[config.mk]
export PLATFORM = ihp-sg13g2
export DESIGN_NAME = collatz_swbut_input
export DESIGN_NICKNAME = d
export VERILOG_FILES = /design/src/rtl/collatz_swbut_input.sv
export SDC_FILE = /design/constraint.sdc
export NUM_CORES = 1
export LEC_CHECK = 0
export BUFFER_PORTS_ARGS = -buffer_cell sg13g2_buf_4
export CORE_MARGIN = 20
export CORE_UTILIZATION = 33
export CTS_BUF_LIST = sg13g2_buf_4
export DETAILED_ROUTE_END_ITERATION = 12
export SLEW_MARGIN = 20
export SYNTH_ARGS = -nofsm -noshare
export SYNTH_HDL_FRONTEND = slang
export SYNTH_SLANG_ARGS = --single-unit
[constraint.sdc]
create_clock -name clk -period 3.9 [get_ports clk]
set_clock_uncertainty 0.2 [all_clocks]
set_input_delay 0.39 -clock clk [delete_from_list [all_inputs] [get_ports clk]]
set_output_delay 0.39 -clock clk [all_outputs]
set_load 0.05 [all_outputs]
[src/rtl/collatz_swbut_input.sv]
// collatz_swbut_input: switch/button front end for the Collatz switch/button top.
// The raw bus is in[WIDTH] = push button and in[WIDTH-1:0] = switches. Every bit is
// synchronised. The button is debounced. Each clean press becomes one valid/ready
// request that carries the switch value captured at the press.
// A zero operand is rejected because Collatz(0) never terminates. Rejected presses
// and presses made while a request is pending are counted in drop_count, which
// saturates at 255.
// Optional autorepeat while the button is held: define SWBUT_AUTOREPEAT_EN.
module collatz_swbut_input #(
  parameter int WIDTH           = 15,
  parameter int SYNC_STAGES     = 2,
  parameter int DEBOUNCE_CYCLES = 16,
  parameter int REPEAT_CYCLES   = 1024
) (
  input  logic             clk,
  input  logic             rst,
  input  logic [WIDTH:0]   in,
  output logic [WIDTH-1:0] out_data,
  output logic             out_valid,
  input  logic             out_ready,
  output logic             busy,
  output logic [7:0]       drop_count
);

  // Elaboration-time sanity limits on the configuration
  if (SYNC_STAGES < 2) begin : g_bad_sync
    $error("collatz_swbut_input: SYNC_STAGES must be at least 2");
  end
  if (DEBOUNCE_CYCLES < 1) begin : g_bad_db
    $error("collatz_swbut_input: DEBOUNCE_CYCLES must be at least 1");
  end
  if (REPEAT_CYCLES < 1) begin : g_bad_rpt
    $error("collatz_swbut_input: REPEAT_CYCLES must be at least 1");
  end

  localparam int DB_W = $clog2(DEBOUNCE_CYCLES + 1);
  localparam logic [DB_W-1:0] DB_LAST = DB_W'(DEBOUNCE_CYCLES - 1);

  typedef enum logic [1:0] {
    IDLE = 2'd0,
    PEND = 2'd1,
    HELD = 2'd2
  } state_t;

  // Saturating increment for the drop counter
  function automatic logic [7:0] sat_inc(input logic [7:0] v);
    return (v == 8'hFF) ? v : v + 8'd1;
  endfunction

  logic [WIDTH:0]   sync_q [SYNC_STAGES];
  logic             btn_sync;
  logic [WIDTH-1:0] sw_sync;

  logic [DB_W-1:0]  db_cnt_q, db_cnt_d;
  logic             btn_stable_q, btn_stable_d;
  logic             btn_prev_q;
  logic             press;

  state_t           state_q;
  logic [WIDTH-1:0] out_data_q;
  logic             out_valid_q;
  logic [7:0]       drop_q;

`ifdef SWBUT_AUTOREPEAT_EN
  localparam int RPT_W = $clog2(REPEAT_CYCLES + 1);
  localparam logic [RPT_W-1:0] RPT_LAST = RPT_W'(REPEAT_CYCLES - 1);
  logic [RPT_W-1:0] rpt_q;
`endif

  // Multi-flop synchroniser on every bus bit
  always_ff @(posedge clk or posedge rst) begin
    if (rst) begin
      for (int i = 0; i < SYNC_STAGES; i++) sync_q[i] <= '0;
    end else begin
      sync_q[0] <= in;
      for (int i = 1; i < SYNC_STAGES; i++) sync_q[i] <= sync_q[i-1];
    end
  end

  assign btn_sync = sync_q[SYNC_STAGES-1][WIDTH];
  assign sw_sync  = sync_q[SYNC_STAGES-1][WIDTH-1:0];

  // Debounce next state: a change is accepted only after DEBOUNCE_CYCLES consecutive differing samples
  always_comb begin
    db_cnt_d     = db_cnt_q;
    btn_stable_d = btn_stable_q;
    if (btn_sync == btn_stable_q) begin
      db_cnt_d = '0;
    end else if (db_cnt_q == DB_LAST) begin
      btn_stable_d = btn_sync;
      db_cnt_d     = '0;
    end else begin
      db_cnt_d = db_cnt_q + 1'b1;
    end
  end

  // Debounce state and the one-cycle-delayed copy used for edge detection
  always_ff @(posedge clk or posedge rst) begin
    if (rst) begin
      db_cnt_q     <= '0;
      btn_stable_q <= 1'b0;
      btn_prev_q   <= 1'b0;
    end else begin
      db_cnt_q     <= db_cnt_d;
      btn_stable_q <= btn_stable_d;
      btn_prev_q   <= btn_stable_q;
    end
  end

  assign press = btn_stable_q & ~btn_prev_q;

  // Request FSM: capture on press, hold the request until the transfer, then wait for release
  always_ff @(posedge clk or posedge rst) begin
    if (rst) begin
      state_q     <= IDLE;
      out_data_q  <= '0;
      out_valid_q <= 1'b0;
      drop_q      <= '0;
`ifdef SWBUT_AUTOREPEAT_EN
      rpt_q       <= '0;
`endif
    end else begin
      case (state_q)
        IDLE: begin
          if (press) begin
            if (sw_sync != '0) begin
              out_data_q  <= sw_sync;
              out_valid_q <= 1'b1;
              state_q     <= PEND;
            end else begin
              drop_q  <= sat_inc(drop_q);
              state_q <= HELD;
`ifdef SWBUT_AUTOREPEAT_EN
              rpt_q   <= '0;
`endif
            end
          end
        end
        PEND: begin
          // A release and re-press before the transfer cannot be queued
          if (press) drop_q <= sat_inc(drop_q);
          if (out_valid_q && out_ready) begin
            out_valid_q <= 1'b0;
            if (btn_stable_q) begin
              state_q <= HELD;
`ifdef SWBUT_AUTOREPEAT_EN
              rpt_q   <= '0;
`endif
            end else begin
              state_q <= IDLE;
            end
          end
        end
        HELD: begin
          if (!btn_stable_q) begin
            state_q <= IDLE;
          end
`ifdef SWBUT_AUTOREPEAT_EN
          else if (rpt_q == RPT_LAST) begin
            // The repeat interval has elapsed, so treat it like a fresh press seen in IDLE
            rpt_q <= '0;
            if (sw_sync != '0) begin
              out_data_q  <= sw_sync;
              out_valid_q <= 1'b1;
              state_q     <= PEND;
            end else begin
              drop_q <= sat_inc(drop_q);
            end
          end else begin
            rpt_q <= rpt_q + 1'b1;
          end
`endif
        end
        default: begin
          state_q     <= IDLE;
          out_valid_q <= 1'b0;
        end
      endcase
    end
  end

  assign out_data   = out_data_q;
  assign out_valid  = out_valid_q;
  assign drop_count = drop_q;
  assign busy       = (state_q != IDLE);

endmodule

==> impl_metrics.json, run 1 <==
{
  "status": "complete, but fails checks",
  "violations": "hold timing, fanout limit",
  "tapCellCount": 0,
  "p_per_area_nw_per_um2": 229.0,
  "post-route-period-util": 0.4190,
  "clockBufferDepth": 2,
  "placed_cell_area_sq_um": 4857,
  "initialDrtViolationCount": 49,
  "grt.total_usage": 0.04078,
  "die-area_sq_um": 23220,
  "most-common-layout-cells": "dfrbpq_1 (65), buf_4 (60), dlygate4sd3_1 (28)",
  "dp_slack_ns": 2.171,
  "cts_root_buf": "buf_4",
  "antenna_found_initial": 0,
  "drive_gt1_frac": 0.2510,
  "final_common_cell": "dfrbpq_1",
  "cp_slowest_cell": "nand4_1",
  "setup_violations": 0,
  "clkSinkCount": 65,
  "cts_tree": "built",
  "cp_top_family": "simple AND/OR/NAND/NOR gates",
  "grt_setup_unrepaired": "no",
  "cts_setup_buffers": 0,
  "start_util": 0.3399,
  "core_area_sq_um": 12260,
  "worstSkewPairLatency_ns": 0.28,
  "antenna_left": 0,
  "viasPerCell": 5.170,
  "stdcell_count": 259,
  "required_ns": 3.87,
  "synth.avg_cell_area_sq_um": 28.55,
  "fin_tns_setup_ns": 0,
  "io_buffers": 43,
  "place_inst": 199,
  "finalHoldViolCount": 2,
  "finalWorstSetupSlack_ns": 2.266,
  "yosysSeqAreaShare": 0.7640,
  "grt_overflow": 0,
  "relSlewSlack": 0.8794,
  "drc_errors": 0,
  "num_rows": 29,
  "num_vias": 1339,
  "io_pins": 44,
  "postSynthCellCount": 146,
  "grt_start_max_net_pins": 17,
  "nets": 265,
  "ys_ff_latch": 65,
  "place.gp.congestion": 0.5189,
  "drt_first_pass_iters": 4,
  "holdWs_ns": -0.0009124,
  "worst_slew_pin_slew_ns": 0.3025,
  "critPathArrivalTime_ns": 1.60,
  "synthFlopType": "dfrbpq_1",
  "p_leak_nw": 457.9,
  "path_buf_inv": 1,
  "wirelength_mm": 6.321,
  "netlist_area_sq_um": 4168,
  "grt_pass1_vias": 1470,
  "grt_pass1_wl_mm": 10.02,
  "yosysWarnings": 1,
  "ir_drop_mv": 1.679,
  "cts_htree_levels": 4,
  "syn-num-nets": 165,
  "hpwl_mm": 4.458,
  "diodes": 0,
  "slew_violations": 0,
  "crit_chain": "nor4_2, nand4_1, and2_1, nand2_2, buf_1, mux2_1",
  "synth.distinct_cells": 23,
  "critPathKind": "register to register",
  "syn_to_final_growth_pct": 35.39,
  "critPathCaptureType": "register",
  "die_w_microns": 152.4,
  "clk_pin_slew_ns": 0.04,
  "design_area_sq_um": 5643,
  "clock.fmax_ghz": 0.6120,
  "cts_buffers": 17,
  "wire_per_inst_microns": 24.41,
  "fp.dieH_microns": 152.4,
  "total_power_mw": 1.292,
  "critPathMaxStageDelay_ns": 0.31,
  "drv_fanout": 1,
  "critical_path.max_fanout": 8,
  "final.min_clock_period_ns": 1.634,
  "maxCapViolations": 0,
  "min_path_type": "register to register",
  "critPathLaunchType": "register"
}
==> sequential cells by signal, summed over array words and instances, names as in the netlist <==
register	count
btn_prev_q	1
btn_stable_q	1
btn_sync	1
db_cnt_q	5
drop_count	8
out_data	15
out_valid	1
state_q	2
sw_sync	15
sync_q	16
==> report_power, final <==
group | total [mW] | switching, mW | internal, mW
Clock | 0.330 | 0.159 | 0.170
Combinational | 0.0473 | 0.0175 | 0.0298
Sequential | 0.915 | 0.00661 | 0.909
==> synthesized netlist by cell type (3+ instances only) <==
cell	number	area, sq um
dfrbpq_1	65	3184
o21ai_1	3	27.22
nor2_1	8	58.06
and2_1	5	45.36
xor2_1	3	43.55
nor2b_1	4	36.29
nand3_1	5	45.36
nand2b_1	6	54.43
xnor2_1	4	58.06
mux2_1	18	326.6
nor4_2	3	65.32
nand4_1	3	32.66
nand2_1	6	43.55
==> metal layers <==
metal	GRT usage	routed length (microns)	vias to the layer above
Metal2	0.1055	3659	560
Metal1	-	-	767
Metal3	0.06180	2589	12
Metal4	0.001181	72	0
Metal5	0	0	-
==> worst paths after layout <==
kind	to	slack, ns	start	cells after the start
max	out_data[5]	2.27	sw_sync[11]	6
max in group asynchronous	drop_count[6]	2.50	rst	5
min reg2reg	sw_sync[13]	-0.0009	sync_q[29]	0
max reg2reg	out_data[5]	2.27	sw_sync[11]	6
min in group asynchronous	sync_q[27]	0.21	rst	2
min	sw_sync[13]	-0.0009	sync_q[29]	0
==> per-stage QoR <==
stage	hold slack, ns	util
6_report	-0.0009124	0.4603
5_1_grt	0.0007345	0.4603
4_1_cts	0.002467	0.4603
3_5_place_dp	-0.01578	0.3962
3_3_place_gp	-0.01579	0.3962
2_1_floorplan	-0.01642	-
==> area by class of cell <==
type	instances	area, sq um
clock inverter	15	81.65
fill	688	6617
inverter	2	10.89
sequential	65	3184
multi-input combinational	78	958.0
timing repair buffer	82	1161
clock buffer	17	246.8
==> what timing repair did <==
action | in CTS | in global routing
setup endpoints to repair | 0 | 0
hold endpoints to repair | 28 | 0
hold buffers | 28 | 0
resized for setup | 0 | 0
==> cells by family (layout without fill, tap and decap cells) <==
logic type	after synthesis	after routing	synth area share
DFF	65	65	0.7640
AOI/OAI and AO/OA	6	6	0.01437
and+or+nand+nor	46	46	0.1080
muxes	19	19	0.08315
buffers and inverters	3	116	0.006095
xor gates and xnor gates	7	7	0.02438
Note: power is estimated with default switching activity, not from simulation.
==> run 2: changes to the inputs <==
ABC_AREA = 1   (was not set)
clock period = 1.6 ns   (was 3.9 ns; I/O delays follow)
==> run 2 against run 1 <==
Against the previous run: the flow finishes with violations (fanout limit); sequential share of layout area shrank 2.2 points; final area is 4.1% higher; critical path depth is 1 higher; final cell count is 28% higher; global-route usage up 0.24 points; wire length up 10%; die area grew 2.8%; sequential cell count did not move; fmax rose by 20%; first-iteration DRC count up 57%; count of clock-buffer cells in the layout is the same; critical endpoint is now drop_count[4]; largest cell class unchanged.
==> impl_metrics.json, run 2 <==
{
  "path_buf_inv": 2,
  "hpwl_mm": 5.083,
  "grt_pass1_wl_mm": 11.02,
  "timing.rr.start": "btn_stable_q",
  "min_from": "sync_q[16]",
  "combPwrFrac": 0.062,
  "grt.total_usage": 0.04318,
  "synth.avg_cell_area_sq_um": 20.51,
  "hold_end": "sw_sync[0]",
  "holdPathStages": 0,
  "critPathCaptureType": "register",
  "regMostFlops": "sync_q",
  "status": "complete, but fails checks",
  "critical_path.max_fanout": 5,
  "post-route-period-util": 0.8486,
  "ir_drop_mv": 4.331,
  "worstSkewPairLatency_ns": 0.28,
  "worst_slew_pin_slew_ns": 0.2419,
  "die_w_microns": 154.5,
  "finalHoldViolCount": 0,
  "critPathArrivalTime_ns": 1.32,
  "slew_violations": 0,
  "r2r_setup_slack_ns": 0.24,
  "finalWorstSetupSlack_ns": 0.2422,
  "wirelength_mm": 6.976,
  "violations": "fanout limit",
  "grt_start_max_net_pins": 17,
  "place_inst": 270,
  "reg2reg_depth": 7,
  "yosysWarnings": 1,
  "synth.area.top_cells": "dfrbpq_1 (74%), nand2_1 (6.9%), o21ai_1 (4.2%)",
  "yosys.area.top_type": "dfrbpq_1",
  "cts_root_buf": "buf_4",
  "syn_to_final_growth_pct": 35.72,
  "cts_buffers": 17,
  "cp_slowest_cell": "dfrbpq_1",
  "total_power_mw": 3.256,
  "nets": 337,
  "num_rows": 29,
  "drt_first_pass_iters": 4,
  "p_seq_frac": 0.691,
  "p_sw_uw": 511.2,
  "clockBufferDepth": 2,
  "synth.most_common_cell": "dfrbpq_1",
  "die-area_sq_um": 23870,
  "clkSinkCount": 65,
  "p_int_mw": 2.744,
  "diodes": 0,
  "viasPerCell": 5.118,
  "postSynthCellCount": 211,
  "clk_pin_slew_ns": 0.05,
  "io_buffers": 43,
  "clock.fmax_ghz": 0.7365,
  "fp.dieH_microns": 154.5,
  "critPathMaxStageDelay_ns": 0.23,
  "critPathLaunchType": "register",
  "drc_errors": 0,
  "sw_frac_of_total": 0.1570,
  "cts_setup_buffers": 0,
  "fillCellCount": 734,
  "tapCellCount": 0,
  "cts_htree_levels": 4,
  "synth.distinct_cells": 16,
  "fin_tns_setup_ns": 0,
  "most-common-layout-cells": "dfrbpq_1 (65), buf_4 (60), inv_1 (43)",
  "crit_chain": "inv_1, nor2_1, nand2_1, a21oi_1, buf_1, nand3_1, nand2_1",
  "required_ns": 1.56,
  "seqCellArea_sq_um": 3184,
  "p_per_area_nw_per_um2": 554.4,
  "largest_reg_flops": 16,
  "critPathKind": "register to register",
  "antenna_left": 0,
  "relSlewSlack": 0.9035,
  "r2r_end": "drop_count[4]",
  "final.min_clock_period_ns": 1.358,
  "cp_top_family": "simple AND/OR/NAND/NOR gates",
  "synthFlopType": "dfrbpq_1",
  "stdcell_count": 331,
  "grt_setup_unrepaired": "no",
  "final_core_util": 0.4690,
  "drv_fanout": 1,
  "cts_tree": "built",
  "yosys-top-cells-count": "dfrbpq_1 (65), nand2_1 (41), inv_1 (29), o21ai_1 (20), nor2_1 (19)",
  "clkPwrFrac": 0.247,
  "synth_top_area_frac": 0.7358,
  "yosysSeqAreaShare": 0.7358,
  "start_util": 0.3456,
  "antenna_found_initial": 0,
  "syn-num-nets": 230,
  "p_leak_nw": 453.1,
  "dp_slack_ns": 0.2707,
  "grt_overflow": 0,
  "grt_pass1_vias": 1791,
  "setup_violations": 0,
  "io_pins": 44,
  "core_area_sq_um": 12520,
  "num_vias": 1694,
  "ys_ff_latch": 65,
  "min_path_type": "register to register",
  "maxCapViolations": 0,
  "wire_per_inst_microns": 21.08,
  "netlist_area_sq_um": 4327,
  "drive_gt1_frac": 0.1934,
  "worst_path_most_repeated_cell": "nand2_1",
  "initialDrtViolationCount": 77,
  "place.gp.congestion": 0.4955,
  "cp_num_cells": 7,
  "multiInputGateArea_sq_um": 956.2,
  "final_common_cell": "dfrbpq_1"
}
[run 2: layout make-up]
type / count / area share
clock inverters: 15 / 0.01390
repair buffers: 92 / 0.2119
multi-input cells: 113 / 0.1628
flip-flops and latches: 65 / 0.5422
clock buffers: 17 / 0.04201
inverters: 29 / 0.02719
[run 2: worst max-delay path by stage]
stage	startpoint	to	slack (ns)
after floorplan	drop_count[0]	drop_count[5]	0.08
after global placement	btn_stable_q	drop_count[3]	0.25
after detailed placement	btn_stable_q	drop_count[3]	0.27
after CTS	sw_sync[6]	out_data[6]	0.24
after global routing	sw_sync[6]	out_data[4]	0.11
final	btn_stable_q	drop_count[4]	0.24
[run 2: per-layer routing]
| metal | part of all wire | global-route usage | wire [microns] | up-vias |
|---|---|---|---|---|
| Metal3 | 0.39 | 0.06285 | 2752 | 11 |
| Metal5 | 0 | 0 | 0 | - |
| Metal2 | 0.59 | 0.1165 | 4141 | 738 |
| Metal4 | 0.012 | 0 | 82 | 0 |
| Metal1 | - | - | - | 945 |
[run 2: kinds of logic (layout without fill, tap and decap cells)]
| logic type | after synthesis | after routing | share of synthesized area |
|---|---|---|---|
| buffers and inverters | 33 | 153 | 0.04319 |
| and+or+nand+nor | 79 | 79 | 0.1434 |
| xor gates and xnor gates | 5 | 5 | 0.01677 |
| DFF | 65 | 65 | 0.7358 |
| AOI/OAI and AO/OA | 29 | 29 | 0.06080 |
[run 2: power by group through the flow]
stage | Combinational (mW) | Sequential (mW) | Clock (mW)
4_1_cts | 0.204 | 2.25 | 0.824
2_1_floorplan | 0.0828 | 2.27 | 0
5_1_grt | 0.220 | 2.25 | 0.900
3_3_place_gp | 0.155 | 2.27 | 0
3_5_place_dp | 0.159 | 2.27 | 0
6_report | 0.202 | 2.25 | 0.805
[run 2: through the flow]
| step | cell area [sq um] | hold WS [ns] |
|---|---|---|
| 2_1_floorplan | 4329 | -0.01642 |
| 3_3_place_gp | 5071 | -0.01643 |
| 3_5_place_dp | 5071 | -0.01551 |
| 4_1_cts | 5873 | 0.001454 |
| 5_1_grt | 5873 | 0.004384 |
| 6_report | 5873 | 0.0009815 |
[run 2: worst reg2reg max path: cells and delay by family (launching register included)]
family / cells / stage delay [ns]
compound gates: 1 / 0.23
buf+inv: 2 / 0.22
flops: 1 / 0.23
simple gates: 4 / 0.36
[run 2: what timing repair did]
action / in CTS / in global routing
hold buffers: 29 / 0
hold endpoints to repair: 30 / 0
resized for setup: 0 / 0
==> run 3: changes to the inputs <==
clock period = 1.3 ns   (was 1.6 ns; I/O delays follow)
==> run 3 against run 2 <==
Against the previous run: the flow finishes with violations (hold timing, fanout limit); register-to-register slack got worse by 0.16 ns; sequential cell count did not move; sequential power grew 23%; critical endpoint is now db_cnt_q[0].
==> impl_metrics.json, run 3 (synthesis gave the netlist of run 2 again) <==
{
  "place.gp.congestion": 0.4897,
  "cts_tree": "built",
  "cts_htree_levels": 4,
  "relSlewSlack": 0.9112,
  "critPathCaptureType": "asynchronous set/reset pin",
  "num_rows": 29,
  "grt.total_usage": 0.04314,
  "clkPwrFrac": 0.247,
  "min_path_type": "register to register",
  "cp_top_family": "buffers and inverters",
  "maxCapViolations": 0,
  "drv_fanout": 1,
  "crit_chain": "dlygate4sd3_1, buf_4, inv_2, buf_8, buf_1, buf_2, buf_1",
  "cts_root_buf": "buf_4",
  "worstSkewPairLatency_ns": 0.28,
  "worst_path_most_repeated_cell": "buf_1",
  "io_buffers": 43,
  "reg2reg_depth": 9,
  "diodes": 0,
  "post-route-period-util": 0.9666,
  "grt_start_max_net_pins": 17,
  "viasPerCell": 4.985,
  "critical_path.max_fanout": 8,
  "io_pins": 44,
  "holdWs_ns": -0.003200,
  "final_common_cell": "dfrbpq_1",
  "drc_errors": 0,
  "stdcell_count": 343,
  "worst_slew_pin_slew_ns": 0.2227,
  "path_buf_inv": 7,
  "slew_violations": 0,
  "wl_metal2_mm": 3.857,
  "initialDrtViolationCount": 89,
  "num_vias": 1710,
  "hpwl_mm": 5.079,
  "core_area_sq_um": 12520,
  "most-common-layout-cells": "dfrbpq_1 (62), buf_4 (60), inv_1 (43)",
  "die_w_microns": 154.5,
  "clock.fmax_ghz": 0.7958,
  "fp.dieH_microns": 154.5,
  "grt_pass1_vias": 1777,
  "finalHoldViolCount": 2,
  "cp_slowest_cell": "dlygate4sd3_1",
  "antenna_left": 0,
  "status": "complete, but fails checks",
  "p_seq_frac": 0.689,
  "clk_pin_slew_ns": 0.04,
  "drive_gt1_frac": 0.2274,
  "p_int_mw": 3.387,
  "clockBufferDepth": 2,
  "grt_overflow": 0,
  "nets": 349,
  "critPathKind": "input port to asynchronous set/reset pin",
  "largest_reg_flops": 16,
  "required_ns": 1.20,
  "cp_num_cells": 7,
  "fin_tns_setup_ns": 0,
  "grt_setup_unrepaired": "yes",
  "cts_buffers": 17,
  "wl_metal3_mm": 2.912,
  "regMostFlops": "sync_q",
  "antenna_found_initial": 0,
  "violations": "hold timing, fanout limit",
  "p_leak_nw": 448.0,
  "grt_pass1_wl_mm": 11.00,
  "wirelength_mm": 6.886,
  "p_per_area_nw_per_um2": 665.8,
  "drt_first_pass_iters": 4,
  "start_util": 0.3456,
  "critPathArrivalTime_ns": 1.16,
  "setup_violations": 0,
  "critPathLaunchType": "input port",
  "syn_to_final_growth_pct": 39.58,
  "clkSinkCount": 65,
  "place_inst": 281,
  "critPathMaxStageDelay_ns": 0.36,
  "ir_drop_mv": 4.555,
  "tapCellCount": 0,
  "combPwrFrac": 0.064,
  "p_sw_uw": 633.9,
  "wire_per_inst_microns": 20.08,
  "holdPathStages": 0,
  "sw_frac_of_total": 0.1576,
  "final.min_clock_period_ns": 1.257,
  "die-area_sq_um": 23870,
  "metal4WireLength_microns": 116
}
[run 3: cell types whose count changed in the layout (fill, tap and decap cells not counted), sizes merged]
cell / change
buf: +13
dlygate4sd3: -1
[run 3: area by class of cell]
class | instances | area (sq um)
Multi-Input combinational cell | 113 | 967.1
Clock inverter | 15 | 81.65
Inverter | 29 | 159.7
Sequential cell | 65 | 3190
Timing Repair Buffer | 104 | 1395
Clock buffer | 17 | 246.8
Fill cell | 719 | 6483
[run 3: what timing repair did]
action,CTS,global route
endpoints found under the hold margin,33,0
setup buffers,0,2
hold buffers,28,0
endpoints found under the setup margin,0,19
resized for setup,0,5
[run 3: per-stage QoR]
stage | hold WS, ns | worst slack, ns | area (sq um) | total power, mW | util
2_1_floorplan | -0.03777 | -0.1014 | 4335 | 2.902 | -
6_report | -0.003200 | 0.04338 | 6040 | 4.022 | 0.4823
4_1_cts | 0.0006293 | 0.02204 | 6011 | 4.046 | 0.4800
3_3_place_gp | -0.01521 | 0.07561 | 5204 | 2.997 | 0.4155
5_1_grt | 0.004936 | -0.01485 | 6040 | 4.164 | 0.4823
3_5_place_dp | -0.01523 | 0.06150 | 5225 | 3.005 | 0.4173
[run 3: worst register-to-register path, stage delays in order, from the launching register on]
cell and delay (ns):
dfrbpq_1 0.19, nor2_1 0.06, nand2_1 0.08, nor2_2 0.10, nand2_2 0.07, nand3_1 0.09, buf_8 0.11, buf_1 0.09
nand2_1 0.05, o21ai_1 0.05
[run 3: power groups by stage]
stage	clock, mW	combinational [mW]	sequential [mW]
2_1_floorplan	0	0.102	2.80
3_5_place_dp	0	0.207	2.80
3_3_place_gp	0	0.200	2.80
6_report	0.993	0.259	2.77
5_1_grt	1.11	0.281	2.77
4_1_cts	1.02	0.260	2.77
[run 3: path summary, 6_finish.rpt]
path / endpoint / start / slack [ns]
hold reg to reg: sw_sync[11] / sync_q[27] / -0.003
min in group asynchronous: out_valid / rst / 0.31
setup / recovery: db_cnt_q[0] / rst / 0.04
max in group clk: out_data[3] / sw_sync[6] / 0.08
setup reg to reg: out_data[3] / sw_sync[6] / 0.08
hold / removal: sw_sync[11] / sync_q[27] / -0.003
[run 3: metal layers]
layer / GRT usage / share of wire
Metal4: 0 / 0.017
Metal5: 0 / 0
Metal3: 0.06535 / 0.42
Metal2: 0.1130 / 0.56
